File: src/rtl/sgd_mem_rd_sched.sv
// rtl/sgd_mem_rd_sched.sv - two-requester read-command chunker/arbiter with issue-order tag FIFO
//
// Splits one pending read request per requester (A = dataset, B = labels/model)
// into chunks that never cross a CHUNK_BYTES boundary. Chunks from the two
// requesters are interleaved round-robin onto the shared memory command port.
// Every issued chunk pushes the requester's tag into a FWFT tag FIFO, which the
// read-data demux consumes to route returning data in issue order.
//
// Ports:
//   clk, rst_n                         clock, asynchronous active-low reset
//   s_cmd_{a,b}_valid/ready            request handshake per requester
//   s_cmd_{a,b}_address/length         64-bit byte address, 32-bit byte length
//   m_cmd_valid/ready                  chunk command handshake to memory
//   m_cmd_address/length               chunk address / length
//   m_tag_valid/ready, m_tag_data      tag FIFO head (first-word-fall-through)
//   chunks_a, chunks_b                 issued-chunk counters (wrap mod 2^32)
//   busy                               any pending work, slot or tag outstanding

module sgd_mem_rd_sched #(
  parameter int unsigned CHUNK_BYTES    = 4096,
  parameter int unsigned TAG_FIFO_DEPTH = 16
) (
  input  logic        clk,
  input  logic        rst_n,
  input  logic        s_cmd_a_valid,
  output logic        s_cmd_a_ready,
  input  logic [63:0] s_cmd_a_address,
  input  logic [31:0] s_cmd_a_length,
  input  logic        s_cmd_b_valid,
  output logic        s_cmd_b_ready,
  input  logic [63:0] s_cmd_b_address,
  input  logic [31:0] s_cmd_b_length,
  output logic        m_cmd_valid,
  input  logic        m_cmd_ready,
  output logic [63:0] m_cmd_address,
  output logic [31:0] m_cmd_length,
  output logic        m_tag_valid,
  input  logic        m_tag_ready,
  output logic [7:0]  m_tag_data,
  output logic [31:0] chunks_a,
  output logic [31:0] chunks_b,
  output logic        busy
);

  localparam int unsigned OFFW = $clog2(CHUNK_BYTES);
  localparam int unsigned PTRW = (TAG_FIFO_DEPTH > 1) ? $clog2(TAG_FIFO_DEPTH) : 1;
  localparam logic [32:0] CHUNK33   = 33'(CHUNK_BYTES);
  localparam logic [PTRW:0] DEPTH_CNT = (PTRW + 1)'(TAG_FIFO_DEPTH);
  localparam logic [7:0] MEM_RD_A_TAG = 8'h0a;
  localparam logic [7:0] MEM_RD_B_TAG = 8'h0b;
  localparam logic LG_A = 1'b0;
  localparam logic LG_B = 1'b1;

  // Bytes up to the next chunk boundary, capped by what is left of the request.
  // Room is at most CHUNK_BYTES, so 33 bits covers both operands without overflow.
  function automatic logic [32:0] chunk_len(input logic [63:0] addr, input logic [31:0] rem);
    logic [32:0] room;
    room = CHUNK33 - {{(33 - OFFW){1'b0}}, addr[OFFW-1:0]};
    return ({1'b0, rem} < room) ? {1'b0, rem} : room;
  endfunction

  logic            pend_a_q, pend_a_d, pend_b_q, pend_b_d;
  logic [63:0]     addr_a_q, addr_a_d, addr_b_q, addr_b_d;
  logic [31:0]     rem_a_q, rem_a_d, rem_b_q, rem_b_d;
  logic            last_grant_q, last_grant_d;
  logic            cmd_valid_q, cmd_valid_d;
  logic [63:0]     cmd_addr_q, cmd_addr_d;
  logic [31:0]     cmd_len_q, cmd_len_d;
  logic [31:0]     chunks_a_q, chunks_a_d, chunks_b_q, chunks_b_d;
  logic [PTRW-1:0] wr_ptr_q, wr_ptr_d, rd_ptr_q, rd_ptr_d;
  logic [PTRW:0]   count_q, count_d;
  logic [7:0]      tag_mem_q [TAG_FIFO_DEPTH];

  logic        tag_full, tag_empty, slot_load, grant_a, grant_b;
  logic        push, pop;
  logic [7:0]  push_tag;
  logic [32:0] clen_a, clen_b;

  assign tag_full  = (count_q == DEPTH_CNT);
  assign tag_empty = (count_q == '0);
  assign pop       = !tag_empty && m_tag_ready;
  assign slot_load = (!cmd_valid_q || m_cmd_ready) && !tag_full;
  assign clen_a    = chunk_len(addr_a_q, rem_a_q);
  assign clen_b    = chunk_len(addr_b_q, rem_b_q);

  // Round-robin: on a tie, the port that did not win last time goes next.
  assign grant_a = slot_load && pend_a_q && (!pend_b_q || last_grant_q == LG_B);
  assign grant_b = slot_load && pend_b_q && !grant_a;

  always_comb begin
    pend_a_d     = pend_a_q;
    addr_a_d     = addr_a_q;
    rem_a_d      = rem_a_q;
    pend_b_d     = pend_b_q;
    addr_b_d     = addr_b_q;
    rem_b_d      = rem_b_q;
    last_grant_d = last_grant_q;
    cmd_valid_d  = cmd_valid_q;
    cmd_addr_d   = cmd_addr_q;
    cmd_len_d    = cmd_len_q;
    chunks_a_d   = chunks_a_q;
    chunks_b_d   = chunks_b_q;
    push         = 1'b0;
    push_tag     = 8'h00;

    // Acceptance only happens while the port is idle, so it never collides
    // with a grant to the same port. Zero-length requests leave pend_v clear.
    if (s_cmd_a_valid && !pend_a_q) begin
      addr_a_d = s_cmd_a_address;
      rem_a_d  = s_cmd_a_length;
      pend_a_d = (s_cmd_a_length != 32'd0);
    end
    if (s_cmd_b_valid && !pend_b_q) begin
      addr_b_d = s_cmd_b_address;
      rem_b_d  = s_cmd_b_length;
      pend_b_d = (s_cmd_b_length != 32'd0);
    end

    if (grant_a) begin
      cmd_valid_d  = 1'b1;
      cmd_addr_d   = addr_a_q;
      cmd_len_d    = clen_a[31:0];
      push         = 1'b1;
      push_tag     = MEM_RD_A_TAG;
      addr_a_d     = addr_a_q + 64'(clen_a);
      rem_a_d      = rem_a_q - clen_a[31:0];
      pend_a_d     = (rem_a_q != clen_a[31:0]);
      chunks_a_d   = chunks_a_q + 32'd1;
      last_grant_d = LG_A;
    end else if (grant_b) begin
      cmd_valid_d  = 1'b1;
      cmd_addr_d   = addr_b_q;
      cmd_len_d    = clen_b[31:0];
      push         = 1'b1;
      push_tag     = MEM_RD_B_TAG;
      addr_b_d     = addr_b_q + 64'(clen_b);
      rem_b_d      = rem_b_q - clen_b[31:0];
      pend_b_d     = (rem_b_q != clen_b[31:0]);
      chunks_b_d   = chunks_b_q + 32'd1;
      last_grant_d = LG_B;
    end else if (m_cmd_ready) begin
      // Covers both "nothing to issue" and "tag FIFO full": a consumed slot
      // must not be presented twice.
      cmd_valid_d = 1'b0;
    end

    wr_ptr_d = push ? wr_ptr_q + 1'b1 : wr_ptr_q;
    rd_ptr_d = pop  ? rd_ptr_q + 1'b1 : rd_ptr_q;
    count_d  = count_q;
    if (push && !pop) count_d = count_q + 1'b1;
    else if (pop && !push) count_d = count_q - 1'b1;
  end

  always_ff @(posedge clk or negedge rst_n) begin
    if (!rst_n) begin
      pend_a_q     <= 1'b0;
      addr_a_q     <= '0;
      rem_a_q      <= '0;
      pend_b_q     <= 1'b0;
      addr_b_q     <= '0;
      rem_b_q      <= '0;
      last_grant_q <= LG_B;
      cmd_valid_q  <= 1'b0;
      cmd_addr_q   <= '0;
      cmd_len_q    <= '0;
      chunks_a_q   <= '0;
      chunks_b_q   <= '0;
      wr_ptr_q     <= '0;
      rd_ptr_q     <= '0;
      count_q      <= '0;
    end else begin
      pend_a_q     <= pend_a_d;
      addr_a_q     <= addr_a_d;
      rem_a_q      <= rem_a_d;
      pend_b_q     <= pend_b_d;
      addr_b_q     <= addr_b_d;
      rem_b_q      <= rem_b_d;
      last_grant_q <= last_grant_d;
      cmd_valid_q  <= cmd_valid_d;
      cmd_addr_q   <= cmd_addr_d;
      cmd_len_q    <= cmd_len_d;
      chunks_a_q   <= chunks_a_d;
      chunks_b_q   <= chunks_b_d;
      wr_ptr_q     <= wr_ptr_d;
      rd_ptr_q     <= rd_ptr_d;
      count_q      <= count_d;
    end
  end

  // Storage needs no reset: the head is masked to zero while the FIFO is empty.
  always_ff @(posedge clk) begin
    if (push) tag_mem_q[wr_ptr_q] <= push_tag;
  end

  assign s_cmd_a_ready = !pend_a_q;
  assign s_cmd_b_ready = !pend_b_q;
  assign m_cmd_valid   = cmd_valid_q;
  assign m_cmd_address = cmd_addr_q;
  assign m_cmd_length  = cmd_len_q;
  assign m_tag_valid   = !tag_empty;
  assign m_tag_data    = tag_empty ? 8'h00 : tag_mem_q[rd_ptr_q];
  assign chunks_a      = chunks_a_q;
  assign chunks_b      = chunks_b_q;
  assign busy          = pend_a_q || pend_b_q || cmd_valid_q || !tag_empty;

endmodule
File: config.mk
export PLATFORM = ihp-sg13g2
export DESIGN_NAME = sgd_mem_rd_sched
export DESIGN_NICKNAME = d
export VERILOG_FILES = /design/src/rtl/sgd_mem_rd_sched.sv
export SDC_FILE = /design/constraint.sdc
export NUM_CORES = 1
export LEC_CHECK = 0
export ABC_AREA = 1
export BUFFER_PORTS_ARGS = -buffer_cell sg13g2_buf_4
export CORE_UTILIZATION = 35
export CTS_BUF_LIST = sg13g2_buf_16
export CTS_CLUSTER_DIAMETER = 80
export CTS_CLUSTER_SIZE = 5
export DETAILED_ROUTE_END_ITERATION = 8
export GPL_TIMING_DRIVEN = 1
export HOLD_SLACK_MARGIN = 0.03
export PLACE_DENSITY = 0.61
export SYNTH_ARGS = -nofsm -noshare
export SYNTH_HDL_FRONTEND = slang
export SYNTH_SLANG_ARGS = --single-unit
File: constraint.sdc
create_clock -name clk -period 10.1 [get_ports clk]
set_input_delay 2.02 -clock clk [delete_from_list [all_inputs] [get_ports clk]]
set_output_delay 2.02 -clock clk [all_outputs]
set_load 0.005 [all_outputs]
==> results of run 1 <==
critical path: cells and delay by family (launching register included):
kind,cells,cell delay [ps]
AND/OR/NAND/NOR,35,4770
buffers and inverters,5,470
flip-flops,1,230
AO/OA/AOI/OAI,2,150
metrics by stage:
stage               instances  power (W)
floorplan                3345   0.005106
global placement         3672   0.005999
detailed placement       3672   0.006018
CTS                      3777   0.008030
global route             3777   0.008503
finish                   3777   0.008030
where the power goes:
group	total (W)	switching (W)	internal (W)
sequential	0.00323	0.000340	0.00289
clock	0.00199	0.000597	0.00139
combinational	0.00281	0.00172	0.00109
state kept, by name, indices dropped and copies added, names as in the netlist, 4 cells and up:
name and flops:
addr_a_q 64, addr_b_q 64, m_cmd_address 64, chunks_a 32, chunks_b 32, rem_a_q 32
rem_b_q 32, tag_mem_q 32, m_cmd_length 13, count_q 5, rd_ptr_q 4, wr_ptr_q 4
final timing paths:
kind | startpoint | to | slack [ps] | cells past startpoint
worst max register to register | addr_b_q[0] | addr_b_q[63] | 4340 | 42
max in group asynchronous | rst_n | m_cmd_address[46] | 6310 | 8
worst min register to register | tag_mem_q[6][1] | tag_mem_q[6][1] | 280 | 1
worst max-delay path | addr_b_q[0] | addr_b_q[63] | 4340 | 42
min in group asynchronous | rst_n | chunks_a[13] | 1900 | 1
worst min-delay path | tag_mem_q[6][1] | tag_mem_q[6][1] | 280 | 1
cell type report:
class / instances / area [µm²] / area share [%]
multi-input cells: 2316 / 20820 / 39.32
flip-flops and latches: 382 / 18710 / 35.35
repair buffers: 567 / 6626 / 12.52
clock buffers: 97 / 4400 / 8.311
inverters: 351 / 1925 / 3.636
tie cells: 56 / 406.4 / 0.7677
clock inverters: 8 / 54.43 / 0.1028
cell usage in the layout (no fill, tap or decap), drive strengths merged:
| cell | instances |
|---|---|
| nand2b | 71 |
| and3 | 6 |
| or3 | 1 |
| inv | 359 |
| xor2 | 40 |
| nand3 | 256 |
| tielo | 24 |
| nor2b | 68 |
| tiehi | 32 |
| xnor2 | 109 |
| buf | 664 |
| a21oi | 175 |
| nand4 | 39 |
| nor3 | 86 |
| nand2 | 711 |
| and2 | 12 |
| dfrbpq | 382 |
| a21o | 39 |
| a22oi | 80 |
| nor2 | 302 |
| and4 | 1 |
| a221oi | 13 |
| o21ai | 257 |
| or2 | 2 |
| nand3b | 13 |
| nor4 | 35 |
metal layers:
| layer | share of wire, % | up-vias | global-route usage [%] |
|---|---|---|---|
| Metal3 | 48 | 371 | 17.79 |
| Metal5 | 0.044 | - | 0 |
| Metal2 | 50 | 10710 | 22.89 |
| Metal4 | 2.1 | 6 | 0.1137 |
| Metal1 | - | 11890 | - |
cells by family after synthesis:
| group | Yosys count | synth area share (%) |
|---|---|---|
| buffers and inverters | 591 | 9.512 |
| other | 2 | 0.03322 |
| DFF | 382 | 42.82 |
| and+or+nand+nor | 1603 | 30.15 |
| AOI/OAI and AO/OA | 564 | 12.53 |
| xor gates and xnor gates | 149 | 4.949 |
==> flow_metrics.env, run 1 <==
export IMPL_route_metal4_wl_um=2548
export IMPL_crit_type="flip-flop to flip-flop"
export IMPL_slowest_delay_ps=490
export IMPL_drtAntennaViolNets=0
export IMPL_synthTopCellsByCount="nand2_1 (687), dfrbpq_1 (382), inv_1 (345), nor2_1 (283), o21ai_1 (257)"
export IMPL_drc=0
export IMPL_synth_area_um2=43700
export IMPL_die_w_um=388.4
export IMPL_drv_slew=0
export IMPL_synth_cell_type_count=39
export IMPL_fin_hold_ws_ps=277.1
export IMPL_numClockSinks=382
export IMPL_ys_seq_area_share_pct=42.82
export IMPL_worst_pin_slew_ps=577.7
export IMPL_avgSynthCellArea_um2=13.28
export IMPL_fin_crit_sh_pct=57.04
export IMPL_skew_ps=21.30
export IMPL_hold_path_class="flip-flop to flip-flop"
export IMPL_crit_path_frequent_cell="nand2_1"
export IMPL_finalHoldViolations=0
export IMPL_startpoint_type="flip-flop"
export IMPL_drt_first_pass_iters=5
export IMPL_num_rows=93
export IMPL_p_leak_nw=4758
export IMPL_cts_setup_buffers=0
export IMPL_core_area_um2=124000
export IMPL_max_freq_mhz=173.6
export IMPL_htree_levels=4
export IMPL_power_density_nw_per_um2=151.7
export IMPL_peakVddDrop_mv=10.70
export IMPL_tap_cells=0
export IMPL_place_area_um2=48490
export IMPL_cts_tree="done"
export IMPL_wl_metal3_um=57550
export IMPL_stdcell_area_um2=52940
export IMPL_wl_um=119300
export IMPL_run_status="finished, violations left"
export IMPL_violations="max-fanout violations"
export IMPL_maxCapViolCount=0
export IMPL_io_pins=371
export IMPL_grt_pass1_vias=23350
export IMPL_cts_buffers=96
export IMPL_areaGrowthSynthToFinish_pct=21.15
export IMPL_die_h_um=388.4
export IMPL_synth_top_area_share_pct=42.82
export IMPL_vias=22980
export IMPL_yosysMostFrequentCell="nand2_1"
export IMPL_ys_warn_count=1
export IMPL_portBuffers=346
export IMPL_cts_resized=0
export IMPL_clock_path_buffers=3
export IMPL_synth_cells=3291
export IMPL_grt_overflow_total=0
export IMPL_cp_arrival_ps=5980
export IMPL_n_fill_cell=7726
export IMPL_cp_slowest_cell="nand4_1"
export IMPL_rsz0062_at_grt="false"
export IMPL_yosysTopAreaCell="dfrbpq_1"
export IMPL_synthTopCellsByArea="dfrbpq_1 (43%), nand2_1 (11%), o21ai_1 (5.3%)"
export IMPL_clk_pin_slew_ps=20
export IMPL_critPathRequiredTime_ps=10320
export IMPL_drive_gt1_share_pct=13.56
export IMPL_antenna_found_initial=0
export IMPL_relSlewSlack_pct=76.96
export IMPL_dp_slack_ps=4346
export IMPL_gp_congestion=0.5345
export IMPL_drv_fanout=1
export IMPL_ys_ff_latch=382
export IMPL_antenna_cells=0
export IMPL_fin_crit_ps=5761
export IMPL_grt_pass1_wl_um=173300
export IMPL_insertion_delay_ps=350
export IMPL_critPathMaxFanout=8
export IMPL_metal2_length_um=59130
export IMPL_crit_path_end_kind="flip-flop"
export IMPL_finalSetupTns_ps=0
export IMPL_setup_violations=0
export IMPL_die_area_um2=150800
export IMPL_ctsHoldBuffers=0
export IMPL_timing_final_ws_setup_ps=4339
export IMPL_synth_ff_type="dfrbpq_1"
export IMPL_wire_per_inst_um=31.58
export IMPL_hpwl_um=98740
export IMPL_start_util_pct=35.24
export IMPL_root_buffer="buf_16"
export IMPL_nets=3968
export IMPL_post_route_util_pct=42.69
export IMPL_drt_first_iter_violations=1304
export IMPL_grt_start_max_net_pins=17
export IMPL_viasPerCell=6.084
export IMPL_track_usage_pct=10.10
Power figures use the tool's default switching activity.
==> run 2: changes to the inputs <==
Clock period 10.1 ns to 6 ns, I/O delays scaled along.
==> flow_metrics.env, run 2 (synthesis gave the netlist of run 1 again) <==
export IMPL_clock_path_buffers=3
export IMPL_nets=3975
export IMPL_worstHoldEndpoint="chunks_a[31]"
export IMPL_startpoint_type="flip-flop"
export IMPL_clk_pin_slew_ps=20
export IMPL_finalPower_w=0.01358
export IMPL_hpwl_um=98870
export IMPL_hold_path_class="flip-flop to flip-flop"
export IMPL_grt_pass1_wl_um=174900
export IMPL_fin_hold_ws_ps=278.0
export IMPL_timing_final_ws_setup_ps=921.4
export IMPL_maxCapViolCount=0
export IMPL_io_pins=371
export IMPL_worst_pin_slew_ps=538.3
export IMPL_drive_gt1_share_pct=13.51
export IMPL_power_share_clock_pct=24.6
export IMPL_finalSetupTns_ps=0
export IMPL_viasPerCell=6.101
export IMPL_antenna_found_initial=0
export IMPL_die_w_um=388.4
export IMPL_p_comb_share_pct=35.3
export IMPL_power_density_nw_per_um2=256.2
export IMPL_dp_cells=3677
export IMPL_relSlewSlack_pct=78.53
export IMPL_tap_cells=0
export IMPL_r2r_start="addr_b_q[0]"
export IMPL_power_switching_w=0.004529
export IMPL_setup_violations=0
export IMPL_wl_um=119700
export IMPL_startpoint="addr_b_q[0]"
export IMPL_fin_cells=3783
export IMPL_drv_fanout=1
export IMPL_crit_path_end_kind="flip-flop"
export IMPL_min_from="chunks_a[31]"
export IMPL_antenna_cells=0
export IMPL_cp_arrival_ps=5280
export IMPL_fin_crit_sh_pct=84.64
export IMPL_gp_congestion=0.5372
export IMPL_grt_start_max_net_pins=17
export IMPL_htree_levels=4
export IMPL_root_buffer="buf_16"
export IMPL_core_area_um2=124000
export IMPL_wire_per_inst_um=31.64
export IMPL_drt_first_pass_iters=5
export IMPL_portBuffers=346
export IMPL_grt_overflow_total=0
export IMPL_final_common_cell="nand2_1"
export IMPL_skew_ps=30.00
export IMPL_crit_type="flip-flop to flip-flop"
export IMPL_holdPathStages=1
export IMPL_cts_buffers=95
export IMPL_finalHoldViolations=0
export IMPL_p_seq_share_pct=40.1
export IMPL_die_h_um=388.4
export IMPL_crit_path_frequent_cell="nand2_1"
export IMPL_insertion_delay_ps=350
export IMPL_vias=23080
export IMPL_wl_metal3_um=58110
export IMPL_ctsHoldBuffers=0
export IMPL_route_metal4_wl_um=3190
export IMPL_critPathMaxFanout=7
export IMPL_track_usage_pct=10.16
export IMPL_p_sw_share_pct=33.36
export IMPL_start_util_pct=35.24
export IMPL_drv_slew=0
export IMPL_p_leak_nw=4737
export IMPL_final_cell_mix="nand2_1 (687), dfrbpq_1 (382), inv_1 (349), buf_4 (347), nor2_1 (283)"
export IMPL_violations="max-fanout violations"
export IMPL_drc=0
export IMPL_drtAntennaViolNets=0
export IMPL_slowest_delay_ps=310
export IMPL_drt_first_iter_violations=1321
export IMPL_fin_crit_ps=5079
export IMPL_max_freq_mhz=196.9
export IMPL_reg2reg_depth=39
export IMPL_numClockSinks=382
export IMPL_metal2_length_um=58360
export IMPL_cts_resized=0
export IMPL_cts_tree="done"
export IMPL_areaGrowthSynthToFinish_pct=21.25
export IMPL_grt_pass1_vias=23670
export IMPL_rsz0062_at_grt="false"
export IMPL_peakVddDrop_mv=16.25
export IMPL_r2r_end="addr_b_q[52]"
export IMPL_dp_slack_ps=757.2
export IMPL_cp_slowest_cell="nand4_1"
export IMPL_num_rows=93
export IMPL_run_status="finished, violations left"
export IMPL_die_area_um2=150800
export IMPL_ff2ff_setup_slack_ps=920
export IMPL_p_int_w=0.009041
export IMPL_cts_setup_buffers=0
export IMPL_critPathRequiredTime_ps=6200
==> run 2: cell types whose count changed in the layout (fill, tap and decap cells not counted) <==
cell   delta
buf_4     +1
inv_2     -1
inv_4     -1
buf_1     +7
==> run 2: worst max-delay path by stage <==
stage / cells past startpoint / slack [ps] / end
floorplan: 31 / 1600 / chunks_b[31]
global placement: 39 / 930 / addr_b_q[55]
detailed placement: 38 / 760 / addr_b_q[55]
CTS: 38 / 730 / addr_b_q[55]
global route: 37 / 280 / addr_a_q[61]
finish: 39 / 920 / addr_b_q[52]
==> run 2: power groups by stage <==
stage / Sequential (W) / Combinational, W / Clock (W)
finish: 0.00545 / 0.00479 / 0.00334
global route: 0.00554 / 0.00536 / 0.00348
CTS: 0.00545 / 0.00477 / 0.00336
detailed placement: 0.00546 / 0.00473 / 0
global placement: 0.00546 / 0.00471 / 0
floorplan: 0.00514 / 0.00346 / 0
==> run 2: worst max-delay path: cells and delay by family (launching register included) <==
family          cells  cell delay, ps
compound gates      1             190
xor+xnor            1             120
buf+inv             7             730
flops               1             230
simple gates       30            3680
==> run 2: cell type report <==
type / count / area [µm²]
Clock buffer: 97 / 4400
Tie cell: 56 / 406.4
Multi-Input combinational cell: 2316 / 20820
Fill cell: 7808 / 71030
Timing Repair Buffer: 575 / 6692
Clock inverter: 6 / 36.29
Sequential cell: 382 / 18710
Inverter: 351 / 1925
==> run 2: through the flow <==
| step | utilization, % | area (µm²) |
|---|---|---|
| 6_report | 42.73 | 52990 |
| 5_1_grt | 42.73 | 52990 |
| 4_1_cts | 42.70 | 52960 |
| 3_5_place_dp | 39.13 | 48520 |
| 3_3_place_gp | 39.13 | 48520 |
| 2_1_floorplan | - | 44090 |
==> run 2: per-layer routing <==
layer,vias to the layer above,track usage [%],share of wire [%]
Metal5,-,0,0.032
Metal4,7,0.06101,2.7
Metal3,446,18.01,49
Metal2,10730,22.92,49
Metal1,11890,-,-
==> run 3: changes to the inputs <==
Settings changed: PLACE_DENSITY 0.61 to 0.63.
Clock period 6 ns to 4.65 ns, I/O delays scaled along.
==> flow_metrics.env, run 3 (synthesis gave the netlist of run 1 again) <==
export IMPL_cts_tree="done"
export IMPL_fin_crit_ps=4518
export IMPL_vias=24010
export IMPL_p_comb_share_pct=36.3
export IMPL_finalHoldViolations=0
export IMPL_grt_use_metal3_pct=17.07
export IMPL_viasPerCell=6.036
export IMPL_tap_cells=0
export IMPL_metal4_usage_pct=0.1331
export IMPL_violations="max-fanout violations"
export IMPL_drv_slew=0
export IMPL_grt_pass1_wl_um=173400
export IMPL_hold_path_class="flip-flop to flip-flop"
export IMPL_p_sw_share_pct=33.28
export IMPL_peakVddDrop_mv=9.565
export IMPL_drt_first_pass_iters=5
export IMPL_portBuffers=346
export IMPL_root_buffer="buf_16"
export IMPL_grt_use_metal2_pct=23.65
export IMPL_critPathRequiredTime_ps=4850
export IMPL_startpoint_type="flip-flop"
export IMPL_areaGrowthSynthToFinish_pct=25.53
export IMPL_worst_pin_slew_ps=434.5
export IMPL_ff2ff_setup_slack_ps=130
export IMPL_worstHoldEndpoint="chunks_b[31]"
export IMPL_drive_gt1_share_pct=15.49
export IMPL_holdPathStages=1
export IMPL_wire_per_inst_um=30.72
export IMPL_track_usage_pct=10.08
export IMPL_drtAntennaViolNets=0
export IMPL_relSlewSlack_pct=82.67
export IMPL_power_share_clock_pct=24.3
export IMPL_crit_path_end_kind="flip-flop"
export IMPL_die_w_um=388.4
export IMPL_metal2_length_um=62080
export IMPL_grt_pass1_vias=23530
export IMPL_p_leak_nw=4658
export IMPL_die_h_um=388.4
export IMPL_crit_path_frequent_cell="nand3_1"
export IMPL_fin_hold_ws_ps=282.9
export IMPL_wl_metal3_um=55810
export IMPL_io_pins=371
export IMPL_stdcell_area_um2=54860
export IMPL_final_common_cell="nand2_1"
export IMPL_numClockSinks=382
export IMPL_p_int_w=0.01185
export IMPL_rsz0062_at_grt="true"
export IMPL_maxCapViolCount=0
export IMPL_grt_start_max_net_pins=17
export IMPL_power_density_nw_per_um2=323.9
export IMPL_min_from="chunks_b[31]"
export IMPL_insertion_delay_ps=340
export IMPL_drv_fanout=1
export IMPL_crit_type="flip-flop to flip-flop"
export IMPL_slowest_delay_ps=210
export IMPL_max_freq_mhz=221.3
export IMPL_num_rows=93
export IMPL_place_area_um2=48840
export IMPL_drt_first_iter_violations=1365
export IMPL_n_fill_cell=7631
export IMPL_hpwl_um=98760
export IMPL_setup_violations=0
export IMPL_cp_arrival_ps=4720
export IMPL_run_status="finished, violations left"
export IMPL_p_seq_share_pct=39.5
export IMPL_final_cell_mix="nand2_1 (662), buf_1 (387), dfrbpq_1 (378), buf_4 (352), inv_1 (346)"
export IMPL_antenna_found_initial=0
export IMPL_clock_path_buffers=3
export IMPL_cp_slowest_cell="nor4_2"
export IMPL_ctsHoldBuffers=0
export IMPL_die_area_um2=150800
export IMPL_power_switching_w=0.005914
export IMPL_wl_um=122200
export IMPL_skew_ps=13.90
export IMPL_r2r_end="addr_a_q[49]"
export IMPL_nets=4166
export IMPL_reg2reg_depth=41
export IMPL_core_area_um2=124000
export IMPL_antenna_cells=0
export IMPL_start_util_pct=35.24
export IMPL_grt_busiest_layer="Metal2"
export IMPL_clk_pin_slew_ps=20
export IMPL_htree_levels=4
export IMPL_route_metal4_wl_um=4209
export IMPL_fin_crit_sh_pct=97.16
export IMPL_drc=0
export IMPL_cts_buffers=96
export IMPL_r2r_start="addr_a_q[1]"
export IMPL_grt_overflow_total=0
export IMPL_gp_congestion=0.5207
export IMPL_critPathMaxFanout=4
## run 3: worst max-delay path, delay by kind of cell (launching register included)
kind | cells | cell delay, ps
simple gates | 32 | 3360
flops | 1 | 190
compound gates | 3 | 230
buf+inv | 6 | 630
## run 3: how the worst max path moves through the flow
stage	from	to	slack, ps	cells past startpoint
2_1_floorplan	m_cmd_ready	chunks_b[31]	520	31
3_3_place_gp	addr_a_q[1]	addr_a_q[59]	-30	37
3_5_place_dp	addr_a_q[1]	addr_a_q[53]	-190	39
4_1_cts	addr_a_q[1]	addr_a_q[53]	4	40
5_1_grt	addr_a_q[1]	addr_a_q[32]	-230	41
6_report	addr_a_q[1]	addr_a_q[49]	130	41
## run 3: repair_timing
| action | CTS | global route |
|---|---|---|
| pin swaps | 4 | 70 |
| gates resized for setup | 0 | 91 |
| setup buffers | 8 | 150 |
| endpoints found under the setup margin | 25 | 91 |
## run 3: metal layers
metal | vias to the layer above | share of wire (%)
Metal5 | - | 0.052
Metal4 | 4 | 3.4
Metal3 | 545 | 46
Metal2 | 11180 | 51
Metal1 | 12280 | -
## run 3: metrics by stage
step | TNS, ps | instances | total power [W] | setup slack [ps] | utilization, %
after floorplan | 0 | 3345 | 0.01109 | 522.6 | -
after global placement | -65.23 | 3712 | 0.01305 | -31.81 | 39.38
after detailed placement | -1825 | 3712 | 0.01310 | -193.9 | 39.38
after CTS | 0 | 3827 | 0.01745 | 3.723 | 43.04
after global routing | -5372 | 3977 | 0.01880 | -226.0 | 44.23
final | 0 | 3977 | 0.01777 | 132.2 | 44.23
## run 3: final cells by class
| cell class | count | area, µm² | share of cell area (%) |
|---|---|---|---|
| clock buffers | 97 | 4400 | 8.020 |
| clock inverters | 10 | 61.69 | 0.1124 |
| inverters | 351 | 1938 | 3.532 |
| multi-input cells | 2316 | 21110 | 38.47 |
| flip-flops and latches | 382 | 18720 | 34.12 |
| tie cells | 56 | 406.4 | 0.7408 |
| repair buffers | 765 | 8226 | 15.00 |
## run 3: power by group through the flow
| stage | combinational [W] | sequential [W] | clock [W] |
|---|---|---|---|
| 2_1_floorplan | 0.00446 | 0.00663 | 0 |
| 3_5_place_dp | 0.00609 | 0.00701 | 0 |
| 3_3_place_gp | 0.00605 | 0.00700 | 0 |
| 4_1_cts | 0.00613 | 0.00700 | 0.00433 |
| 6_report | 0.00645 | 0.00701 | 0.00431 |
| 5_1_grt | 0.00721 | 0.00711 | 0.00448 |
